### src/rtl/sender_arbiter.sv
// Round-robin arbiter for 4 clients sharing one 4-phase Request/Ack link.
// Latency: grant, Request and link word register on the edge after a request is seen in IDLE.
// Backpressure: clients hold cli_req until cli_done/cli_err; each Ack edge is awaited up to TIMEOUT cycles.
module sender_arbiter #(
   parameter int unsigned TIMEOUT = 255
) (
   input  logic        clk,
   input  logic        Reset,
   input  logic [3:0]  cli_req,
   input  logic [63:0] cli_data,
   output logic [3:0]  cli_grant,
   output logic [3:0]  cli_done,
   output logic [3:0]  cli_err,
   input  logic        Ack,
   output logic        Request,
   output logic [15:0] sdrDataOut,
   output logic        busy
);

   typedef enum logic [2:0] {
      IDLE     = 3'd0,
      REQ_HIGH = 3'd1,
      REQ_LOW  = 3'd2,
      DONE     = 3'd3,
      ABORT    = 3'd4
   } state_t;

   // Abort fires on the edge that ends the TIMEOUT-th cycle spent waiting in a state.
   localparam logic [7:0] TLIM = 8'(TIMEOUT - 1);

   state_t      state;
   logic        ack_m;
   logic        ack_s;
   logic [1:0]  ptr;
   logic [1:0]  winner;
   logic [1:0]  pick;
   logic        pick_vld;
   logic [15:0] pick_dat;
   logic [7:0]  timer;

   // Two-flop synchronizer; the FSM only ever looks at ack_s.
   always_ff @(posedge clk or posedge Reset) begin
      if (Reset) begin
         ack_m <= 1'b0;
         ack_s <= 1'b0;
      end else begin
         ack_m <= Ack;
         ack_s <= ack_m;
      end
   end

   // Round-robin pick: scan from ptr+4 (ptr itself, lowest priority) down to ptr+1 so the
   // closest requester after the last-served client wins.
   always_comb begin
      pick     = ptr;
      pick_vld = 1'b0;
      for (int i = 4; i >= 1; i--) begin
         if (cli_req[ptr + 2'(i)]) begin
            pick     = ptr + 2'(i);
            pick_vld = 1'b1;
         end
      end
      pick_dat = cli_data[{pick, 4'b0000} +: 16];
   end

   // Handshake FSM with all outputs registered; done/err default low so they pulse for one cycle.
   always_ff @(posedge clk or posedge Reset) begin
      if (Reset) begin
         state      <= IDLE;
         Request    <= 1'b0;
         sdrDataOut <= 16'h0000;
         cli_grant  <= 4'b0000;
         cli_done   <= 4'b0000;
         cli_err    <= 4'b0000;
         busy       <= 1'b0;
         ptr        <= 2'd3;
         winner     <= 2'd0;
         timer      <= 8'd0;
      end else begin
         cli_done <= 4'b0000;
         cli_err  <= 4'b0000;
         case (state)
            IDLE: begin
               if (pick_vld) begin
                  state      <= REQ_HIGH;
                  winner     <= pick;
                  sdrDataOut <= pick_dat;
                  cli_grant  <= 4'b0001 << pick;
                  Request    <= 1'b1;
                  timer      <= 8'd0;
                  busy       <= 1'b1;
               end
            end
            REQ_HIGH: begin
               if (ack_s) begin
                  state   <= REQ_LOW;
                  Request <= 1'b0;
                  timer   <= 8'd0;
               end else if (timer == TLIM) begin
                  state     <= ABORT;
                  Request   <= 1'b0;
                  cli_err   <= 4'b0001 << winner;
                  cli_grant <= 4'b0000;
                  ptr       <= winner;
               end else begin
                  timer <= timer + 8'd1;
               end
            end
            REQ_LOW: begin
               if (!ack_s) begin
                  state     <= DONE;
                  cli_done  <= 4'b0001 << winner;
                  cli_grant <= 4'b0000;
                  ptr       <= winner;
               end else if (timer == TLIM) begin
                  state     <= ABORT;
                  cli_err   <= 4'b0001 << winner;
                  cli_grant <= 4'b0000;
                  ptr       <= winner;
               end else begin
                  timer <= timer + 8'd1;
               end
            end
            DONE: begin
               state <= IDLE;
               busy  <= 1'b0;
            end
            ABORT: begin
               // Wait for the receiver to release Ack so the next transfer starts clean.
               if (!ack_s) begin
                  state <= IDLE;
                  busy  <= 1'b0;
               end
            end
            default: begin
               state   <= IDLE;
               Request <= 1'b0;
               busy    <= 1'b0;
            end
         endcase
      end
   end

endmodule

### config.mk
export PLATFORM = ihp-sg13g2
export DESIGN_NAME = sender_arbiter
export DESIGN_NICKNAME = d
export VERILOG_FILES = /design/src/rtl/sender_arbiter.sv
export SDC_FILE = /design/constraint.sdc
export NUM_CORES = 1
export LEC_CHECK = 0
export ABC_AREA = 1
export BUFFER_PORTS_ARGS = -buffer_cell sg13g2_buf_2
export CORE_MARGIN = 24
export CORE_UTILIZATION = 57
export CTS_CLUSTER_DIAMETER = 80
export DETAILED_ROUTE_END_ITERATION = 8
export PLACE_DENSITY = 0.95
export SLEW_MARGIN = 20
export SYNTH_ARGS = -nofsm -noshare
export SYNTH_HDL_FRONTEND = slang
export SYNTH_SLANG_ARGS = --single-unit
### constraint.sdc
create_clock -name clk -period 2.35 [get_ports clk]
set_input_delay 0.3525 -clock clk [delete_from_list [all_inputs] [get_ports clk]]
set_output_delay 0.3525 -clock clk [all_outputs]
set_load 0.05 [all_outputs]
==> impl_metrics.tcl, run 1 <==
set metrics [dict create \
    run_status "finished, final reports clean" \
    cp.required_ns 2.45 \
    setup_tns_ns 0 \
    timing.hold.worst.class "input pin to flop" \
    grt_pass1_vias 2801 \
    crit_start "ptr[0]" \
    clk_transition_reported_paths_ns 0.05 \
    area_delta_synth_final_pct 19.2 \
    peakVddDrop_mv 6.29 \
    synth_area_leader_cell "sg13g2_dfrbpq_1" \
    port_buffers 100 \
    finish.net_count 554 \
    vias 2757 \
    min-delay-start "Ack" \
    critPathMaxStageDelay_ns 0.30 \
    fp.dieW_um 143 \
    cp_cell_sequence "buf_1 -> nand2_2 -> nand2_2 -> inv_1 -> nor2_1 -> nor2_2 -> nand2_1 -> nand3_1 -> nand2_2 -> buf_1 -> buf_1 -> nand3_1 -> nand3_1 -> nor2b_1 -> nor2b_2" \
    max_cap_violations 0 \
    relSlewSlack 0.872 \
    dr.first_iter.drc_count 161 \
    metal4_wirelength_um 331 \
    tapcell_count 0 \
    grt_setup_unrepaired "false" \
    critPathMaxFanout 8 \
    global_route.usage.total 0.0807 \
    grt_first_pass_wirelength_mm 18.3 \
    most-common-layout-cells "101 x sg13g2_buf_2, 48 x sg13g2_nand3_1, 47 x sg13g2_dfrbpq_1" \
    postCtsResizedCells 0 \
    criticalPathCategory "flop to flop" \
    end_kind "flop" \
    worstPathBufferInverterCount 4 \
    nFillCells 409 \
    critical_path.reg2reg.startpoint "ptr[0]" \
    drtPass1Iterations 4 \
    cp_top_family "simple AND/OR/NAND/NOR gates" \
    net_count_after_synthesis 434 \
    initial_core_util 0.599 \
    synth.avg_cell_area_um2 14.1 \
    drcViolationCount 0 \
    timing.hold.worst_endpoint "ack_m" \
    worstRegToRegCells 15 \
    io_pins 101 \
    number_of_placement_rows 24 \
    antenna_violating_nets_remaining 0 \
    viasPerCell 5.72 \
    max_freq_mhz 486 \
    htree_num_levels 3 \
    netlist.area_leader.share 0.448 \
    yosys-top-cells-area "sg13g2_dfrbpq_1 45%, sg13g2_nand3_1 8.5%, sg13g2_nand2_1 6.5%" \
    metal2_wire_length_mm 6.34 \
    clock_path_buffers 2 \
    finish.utilization 0.713 \
    hold_path_depth 1 \
    synth_top_flop_cell "sg13g2_dfrbpq_1" \
    skew_ns 0.00642 \
    netlist_area_before_placement_um2 5130 \
    hold_buffers 0 \
    period_needed_ns 2.06 \
    yosysUniqueCellTypes 26 \
    syn-instance-count 363 \
    wl_per_cell_um 24.7 \
    setup_viol 0 \
    metal3_length_mm 5.19 \
    die_h_um 143 \
    startpoint_type "flop" \
    synth_sequential_area_ratio 0.448 \
    area_enclosed_by_the_die_boundary_um2 20400 \
    fin_worst_hold_slack_ns 0.216 \
    final_max_slew_viol_count 0 \
    reg2reg_setup_slack_ns 0.29 \
    power.static_leakage_nw 193 \
    worstReg2RegEnd "sdrDataOut[15]" \
    final_layout_size_suffix_gt1_frac 0.290 \
    final.period_utilization 0.876 \
    postCtsSetupBuffers 0 \
    tritoncts "done" \
    antennaDiodeCount 0 \
    final_hold_viol_count 0 \
    power_density_nw_per_um2 656 \
    cpMaxStageDelayCell "sg13g2_dfrbpq_1" \
    synthesis.yosys.warnings 1 \
    place.gp.congestion 0.594 \
    grt_antenna_before_repair 0 \
    grt_overflow 0 \
    worst_skew_pair.late_latency_ns 0.22 \
    grt_start_max_net_pins 9 \
    num_cts_buffers 9 \
    core_region_area_um2 8580 \
    final_routed_wirelength_across_all_metal_layers_mm 11.9 \
    worstMarginPinSlew_ns 0.322 \
    sum_of_net_half_perimeters_after_detailed_placement_mm 10.0 \
    totalPowerFinal_mw 4.01 \
    final_common_cell "sg13g2_buf_2" \
    critical_path_arrival_ns 2.16 \
    synth-seq-cells 47 \
    clkSinkCount 47 \
    clock-root-buffer "sg13g2_buf_4" \
    pins_over_their_fanout_limit 0 \
]
-- Yosys cell counts, types with 2 or more instances --
cell type         n
sg13g2_nand2_2    6
sg13g2_dfrbpq_1  47
sg13g2_nor2b_2    8
sg13g2_a21oi_1    6
sg13g2_o21ai_1   17
sg13g2_nand3_1   48
sg13g2_nor3_1    25
sg13g2_buf_1      6
sg13g2_inv_1     34
sg13g2_nand2_1   46
sg13g2_buf_2      3
sg13g2_nand2b_1  16
sg13g2_and2_1     2
sg13g2_nor2b_1   31
sg13g2_buf_8      5
sg13g2_xnor2_1    2
sg13g2_nor2_2     6
sg13g2_nand4_1    7
sg13g2_nor2_1    34
sg13g2_a21oi_2    8
-- layer usage --
metal | vias up | global-route usage | part of all wire
Metal1 | 1457 | - | -
Metal3 | 61 | 0.120 | 0.44
Metal4 | 2 | 0.00115 | 0.028
Metal5 | - | 0 | 0.0019
Metal2 | 1237 | 0.212 | 0.53
-- sequential cells by signal (all words and copies together) (netlist names) --
name and count:
Request 1, ack_m 1, ack_s 1, busy 1
cli_done 4, cli_err 4, cli_grant 4, ptr 2
sdrDataOut 16, state 3, timer 8, winner 2
-- metrics by stage --
stage	std cells	worst slack [ns]	cell area, µm²
after detailed placement	472	0.329	5980
after floorplan	363	0.961	5130
after CTS	482	0.341	6120
after global routing	482	0.121	6120
after global placement	472	0.522	5980
final	482	0.291	6120
-- final cells by class --
cell class	count	area (µm²)	area share
multi-input combinational	265	2390	0.390
inverter	36	210	0.0344
sequential	47	2300	0.376
clock inverter	1	5.44	0.000889
clock buffer	9	131	0.0213
timing repair buffer	124	1080	0.177
-- how the worst max path moves through the flow --
stage | endpoint | slack [ns] | depth (start not counted)
2_1_floorplan | sdrDataOut[0] | 0.96 | 14
3_3_place_gp | sdrDataOut[3] | 0.52 | 13
3_5_place_dp | sdrDataOut[15] | 0.33 | 15
4_1_cts | sdrDataOut[15] | 0.34 | 15
5_1_grt | sdrDataOut[15] | 0.12 | 13
6_report | sdrDataOut[15] | 0.29 | 15
-- power breakdown --
group | switching [mW] | internal, mW
sequential | 0.110 | 1.45
clock | 0.158 | 0.142
combinational | 1.39 | 0.756
total | 1.66 | 2.35
-- cells by family after synthesis --
| family | count (synthesis) | synth area share |
|---|---|---|
| and+or+nand+nor | 231 | 0.393 |
| buffers and inverters | 51 | 0.0866 |
| DFF | 47 | 0.448 |
| AOI/OAI and AO/OA | 31 | 0.0633 |
| xor gates and xnor gates | 3 | 0.00848 |
Note: power is estimated with default switching activity, not from simulation.
==> run 2: changes to the inputs <==
--- a/config.mk
+++ b/config.mk
@@ -11,6 +11,7 @@
 export CORE_UTILIZATION = 57
 export CTS_CLUSTER_DIAMETER = 80
 export DETAILED_ROUTE_END_ITERATION = 8
+export MAX_ROUTING_LAYER = Metal4
 export PLACE_DENSITY = 0.95
 export SLEW_MARGIN = 20
 export SYNTH_ARGS = -nofsm -noshare
==> impl_metrics.tcl, run 2 (synthesis gave the netlist of run 1 again) <==
set metrics [dict create \
    core_region_area_um2 8580 \
    vias 2765 \
    largest_register_ff_count 16 \
    fp.dieW_um 143 \
    timing.hold.worst.class "flop to flop" \
    final_routed_wirelength_across_all_metal_layers_mm 11.8 \
    port_buffers 100 \
    switching_share_of_total_power 0.413 \
    use_metal3 0.120 \
    final_hold_viol_count 0 \
    final_common_cell "sg13g2_buf_2" \
    finish.net_count 554 \
    initial_core_util 0.599 \
    sequentialPowerShare 0.390 \
    criticalPathCategory "flop to flop" \
    clock-root-buffer "sg13g2_buf_4" \
    number_of_placement_rows 24 \
    critical_path_arrival_ns 2.15 \
    place.gp.congestion 0.750 \
    p_int_mw 2.35 \
    wl_per_cell_um 24.5 \
    final_area_um2 6120 \
    power.share.combinational 0.535 \
    global_route.usage.total 0.112 \
    grt_pass1_vias 2819 \
    postCtsSetupBuffers 0 \
    gr_layer_usage_metal4 0.00115 \
    clk_transition_reported_paths_ns 0.05 \
    most-common-layout-cells "101 x sg13g2_buf_2, 48 x sg13g2_nand3_1, 47 x sg13g2_dfrbpq_1" \
    io_pins 101 \
    globalRoute.busiestLayer "Metal2" \
    placed_insts 472 \
    max_freq_mhz 489 \
    tapcell_count 0 \
    power.static_leakage_nw 193 \
    registers.top_by_ff_count "sdrDataOut" \
    peakVddDrop_mv 6.18 \
    startpoint_type "flop" \
    total_switching_power_mw 1.65 \
    hold_buffers 0 \
    power_frac_clock 0.075 \
    instances_no_fill 482 \
    num_cts_buffers 9 \
    postCtsResizedCells 0 \
    grt_setup_unrepaired "false" \
    htree_num_levels 3 \
    critPathMaxFanout 8 \
    grt_start_max_net_pins 9 \
    sum_of_net_half_perimeters_after_detailed_placement_mm 10.0 \
    drcViolationCount 0 \
    clock_path_buffers 2 \
    cp.required_ns 2.45 \
    antennaDiodeCount 0 \
    max_cap_violations 0 \
    final.period_utilization 0.871 \
    final_max_slew_viol_count 0 \
    drtPass1Iterations 4 \
    biggestRegsByFlops "sdrDataOut: 16 flops, timer: 8 flops" \
    placedInstanceArea_um2 5980 \
    dr.first_iter.drc_count 151 \
    grt_overflow 0 \
    area_delta_synth_final_pct 19.2 \
    clkSinkCount 47 \
    tritoncts "done" \
    pins_over_their_fanout_limit 0 \
    final_layout_size_suffix_gt1_frac 0.290 \
    relSlewSlack 0.873 \
    worst_skew_pair.late_latency_ns 0.22 \
    antenna_violating_nets_remaining 0 \
    grt_first_pass_wirelength_mm 18.3 \
    fin_worst_hold_slack_ns 0.216 \
    finish.utilization 0.713 \
    worstMarginPinSlew_ns 0.319 \
    end_kind "flop" \
    setup_tns_ns 0 \
    period_needed_ns 2.05 \
    grt_use_metal2 0.212 \
    skew_ns 0.00612 \
    area_enclosed_by_the_die_boundary_um2 20400 \
    power_density_nw_per_um2 654 \
    setup_viol 0 \
    grt_antenna_before_repair 0 \
    run_status "finished, final reports clean" \
    viasPerCell 5.74 \
    die_h_um 143 \
]
[run 2: cell counts in the layout (fill, tap and decap cells not counted)]
Identical to the previous run, type by type.
[run 2: area by class of cell]
class | instances | area [µm²]
Fill cell | 409 | 2460
Multi-Input combinational cell | 265 | 2390
Sequential cell | 47 | 2300
Timing Repair Buffer | 124 | 1080
Inverter | 36 | 210
Clock buffer | 9 | 131
Clock inverter | 1 | 5.44
[run 2: worst max-delay path, stage by stage, from the launching register on]
cell	delay, ns
sg13g2_dfrbpq_1	0.30
sg13g2_buf_1	0.18
sg13g2_nand2_2	0.08
sg13g2_nand2_2	0.06
sg13g2_inv_1	0.03
sg13g2_nor2_1	0.10
sg13g2_nor2_2	0.06
sg13g2_nand2_1	0.04
sg13g2_nand3_1	0.26
sg13g2_nand2_2	0.13
sg13g2_buf_1	0.18
sg13g2_buf_1	0.19
sg13g2_nand3_1	0.14
sg13g2_nand3_1	0.07
sg13g2_nor2b_1	0.06
sg13g2_nor2b_2	0.05
[run 2: path summary, 6_finish.rpt]
| kind | from | end | slack, ns | depth (start not counted) |
|---|---|---|---|---|
| worst min register to register | ack_m | ack_s | 0.22 | 0 |
| worst max register to register | ptr[0] | sdrDataOut[15] | 0.30 | 15 |
| worst min-delay path | ack_m | ack_s | 0.22 | 0 |
| min in group asynchronous | Reset | ack_m | 0.38 | 2 |
| worst max-delay path | ptr[0] | sdrDataOut[15] | 0.30 | 15 |
| max in group asynchronous | Reset | ptr[1] | 1.41 | 4 |
[run 2: layer usage]
layer   vias to the layer above  wire length [µm]
Metal5                        -                 0
Metal4                        0               383
Metal3                       79              5210
Metal2                     1228              6240
Metal1                     1458                 -
[run 2: through the flow]
| step | total power [mW] | setup WS, ns |
|---|---|---|
| 2_1_floorplan | 3.32 | 0.961 |
| 3_5_place_dp | 3.71 | 0.329 |
| 6_report | 4.01 | 0.304 |
| 3_3_place_gp | 3.62 | 0.522 |
| 5_1_grt | 4.28 | 0.134 |
| 4_1_cts | 4.00 | 0.341 |
[run 2: power by group through the flow]
stage               Combinational [mW]  Sequential, mW  Clock (mW)
CTS                               2.13            1.57       0.307
global placement                  2.04            1.57           0
floorplan                         1.49            1.84           0
detailed placement                2.13            1.57           0
global route                      2.36            1.59       0.338
finish                            2.14            1.56       0.299
==> run 3: changes to the inputs <==
--- a/config.mk
+++ b/config.mk
@@ -12,7 +12,7 @@
 export CTS_CLUSTER_DIAMETER = 80
 export DETAILED_ROUTE_END_ITERATION = 8
 export MAX_ROUTING_LAYER = Metal4
-export PLACE_DENSITY = 0.95
+export PLACE_DENSITY = 0.88
 export SLEW_MARGIN = 20
 export SYNTH_ARGS = -nofsm -noshare
 export SYNTH_HDL_FRONTEND = slang
==> impl_metrics.tcl, run 3 (synthesis gave the netlist of run 1 again) <==
set metrics [dict create \
    worstReg2RegEnd "sdrDataOut[14]" \
    io_pins 101 \
    peakVddDrop_mv 12.7 \
    grt_setup_unrepaired "false" \
    area_delta_synth_final_pct 19.1 \
    placed_insts 471 \
    grt_antenna_before_repair 0 \
    drcViolationCount 0 \
    finish.net_count 553 \
    metal3_length_mm 5.29 \
    area_enclosed_by_the_die_boundary_um2 20400 \
    relSlewSlack 0.886 \
    finish.utilization 0.713 \
    initial_core_util 0.599 \
    final.period_utilization 0.904 \
    core_region_area_um2 8580 \
    htree_num_levels 3 \
    instances_no_fill 481 \
    worst_skew_pair.late_latency_ns 0.23 \
    critPathMaxFanout 8 \
    global_route.usage.total 0.109 \
    power.static_leakage_nw 191 \
    grt_overflow 0 \
    end_kind "flop" \
    dp_slack_ns 0.306 \
    worstMarginPinSlew_ns 0.286 \
    timing.hold.worst_endpoint "ack_s" \
    criticalPathCategory "flop to flop" \
    grt_pass1_vias 2776 \
    viasPerCell 5.80 \
    setup_viol 0 \
    most-common-layout-cells "102 x sg13g2_buf_2, 48 x sg13g2_nand3_1, 47 x sg13g2_dfrbpq_1" \
    drtPass1Iterations 4 \
    cpMaxStageDelayCell "sg13g2_buf_1" \
    postCtsSetupBuffers 0 \
    final_routed_wirelength_across_all_metal_layers_mm 11.7 \
    cp_cell_sequence "buf_1 -> xnor2_1 -> nor2_1 -> nor2_2 -> nand2_1 -> nand3_1 -> nand2_2 -> buf_2 -> buf_1 -> buf_1 -> nand3_1 -> nand3_1 -> nor2b_1 -> nor2b_2" \
    tapcell_count 0 \
    metal4_wirelength_um 454 \
    critical_path_arrival_ns 2.24 \
    biggestRegsByFlops "sdrDataOut: 16 flops, timer: 8 flops" \
    place.gp.congestion 0.741 \
    antennaDiodeCount 0 \
    timing.hold.worst.class "flop to flop" \
    run_status "finished, final reports clean" \
    critical_path.reg2reg.startpoint "ptr[0]" \
    hold_buffers 0 \
    final_hold_viol_count 0 \
    dr.first_iter.drc_count 209 \
    setup_tns_ns 0 \
    critPathMaxStageDelay_ns 0.24 \
    worst_slack_ns 0.226 \
    grt_start_max_net_pins 9 \
    number_of_placement_rows 24 \
    registers.top_by_ff_count "sdrDataOut" \
    startpoint_type "flop" \
    largest_register_ff_count 16 \
    postCtsResizedCells 0 \
    cp.required_ns 2.47 \
    num_cts_buffers 9 \
    skew_ns 0.0102 \
    antenna_violating_nets_remaining 0 \
    port_buffers 100 \
    final_layout_size_suffix_gt1_frac 0.293 \
    grt_first_pass_wirelength_mm 17.9 \
    die_h_um 143 \
    pins_over_their_fanout_limit 0 \
    reg2reg_setup_slack_ns 0.23 \
    clkSinkCount 47 \
    period_needed_ns 2.12 \
    clock_path_buffers 2 \
    max_freq_mhz 471 \
    metal2_wire_length_mm 5.94 \
    fp.dieW_um 143 \
    final_max_slew_viol_count 0 \
    hold_path_depth 0 \
    vias 2792 \
    clock-root-buffer "sg13g2_buf_4" \
    clk_transition_reported_paths_ns 0.05 \
    sum_of_net_half_perimeters_after_detailed_placement_mm 9.74 \
    worstRegToRegCells 14 \
    min-delay-start "ack_m" \
    final_common_cell "sg13g2_buf_2" \
    wl_per_cell_um 24.3 \
    power_density_nw_per_um2 656 \
    tritoncts "done" \
    max_cap_violations 0 \
]
## run 3: cell types whose count changed in the layout (fill, tap and decap cells not counted), sizes merged
cell	previous run	this run
buf	133	132
## run 3: how the worst max path moves through the flow
stage               start              to  depth (start not counted)
2_1_floorplan  cli_req[1]   sdrDataOut[0]                         14
6_report           ptr[0]  sdrDataOut[14]                         14
4_1_cts            ptr[0]  sdrDataOut[14]                         14
3_5_place_dp       ptr[0]  sdrDataOut[15]                         14
5_1_grt            ptr[0]  sdrDataOut[14]                         13
3_3_place_gp       ptr[0]   sdrDataOut[3]                         16
## run 3: metrics by stage
stage | total power [mW] | cell area (µm²) | hold slack [ns]
floorplan | 3.32 | 5130 | 0.184
global placement | 3.61 | 5980 | 0.187
global route | 4.26 | 6110 | 0.181
detailed placement | 3.69 | 5980 | 0.190
CTS | 4.00 | 6110 | 0.201
finish | 4.01 | 6110 | 0.202
## run 3: routing by layer
metal	part of all wire	up-vias	global-route usage
Metal1	-	1452	-
Metal2	0.51	1242	0.194
Metal3	0.45	98	0.126
Metal4	0.039	0	0.00207
Metal5	0	-	-
## run 3: cell type report
class	instances	area, µm²
Multi-Input combinational cell	265	2390
Sequential cell	47	2300
Clock buffer	9	131
Fill cell	422	2460
Clock inverter	1	5.44
Timing Repair Buffer	123	1080
Inverter	36	210
## run 3: where the power goes
| group | internal, mW | switching, mW |
|---|---|---|
| combinational | 0.761 | 1.39 |
| clock | 0.142 | 0.170 |
| sequential | 1.45 | 0.0966 |
## run 3: worst max-delay path, delay by kind of cell, from the launching register on
family	cells	cell delay (ns)
and+or+nand+nor	9	0.90
xor gates and xnor gates	1	0.17
buffers and inverters	4	0.73
DFF	1	0.21
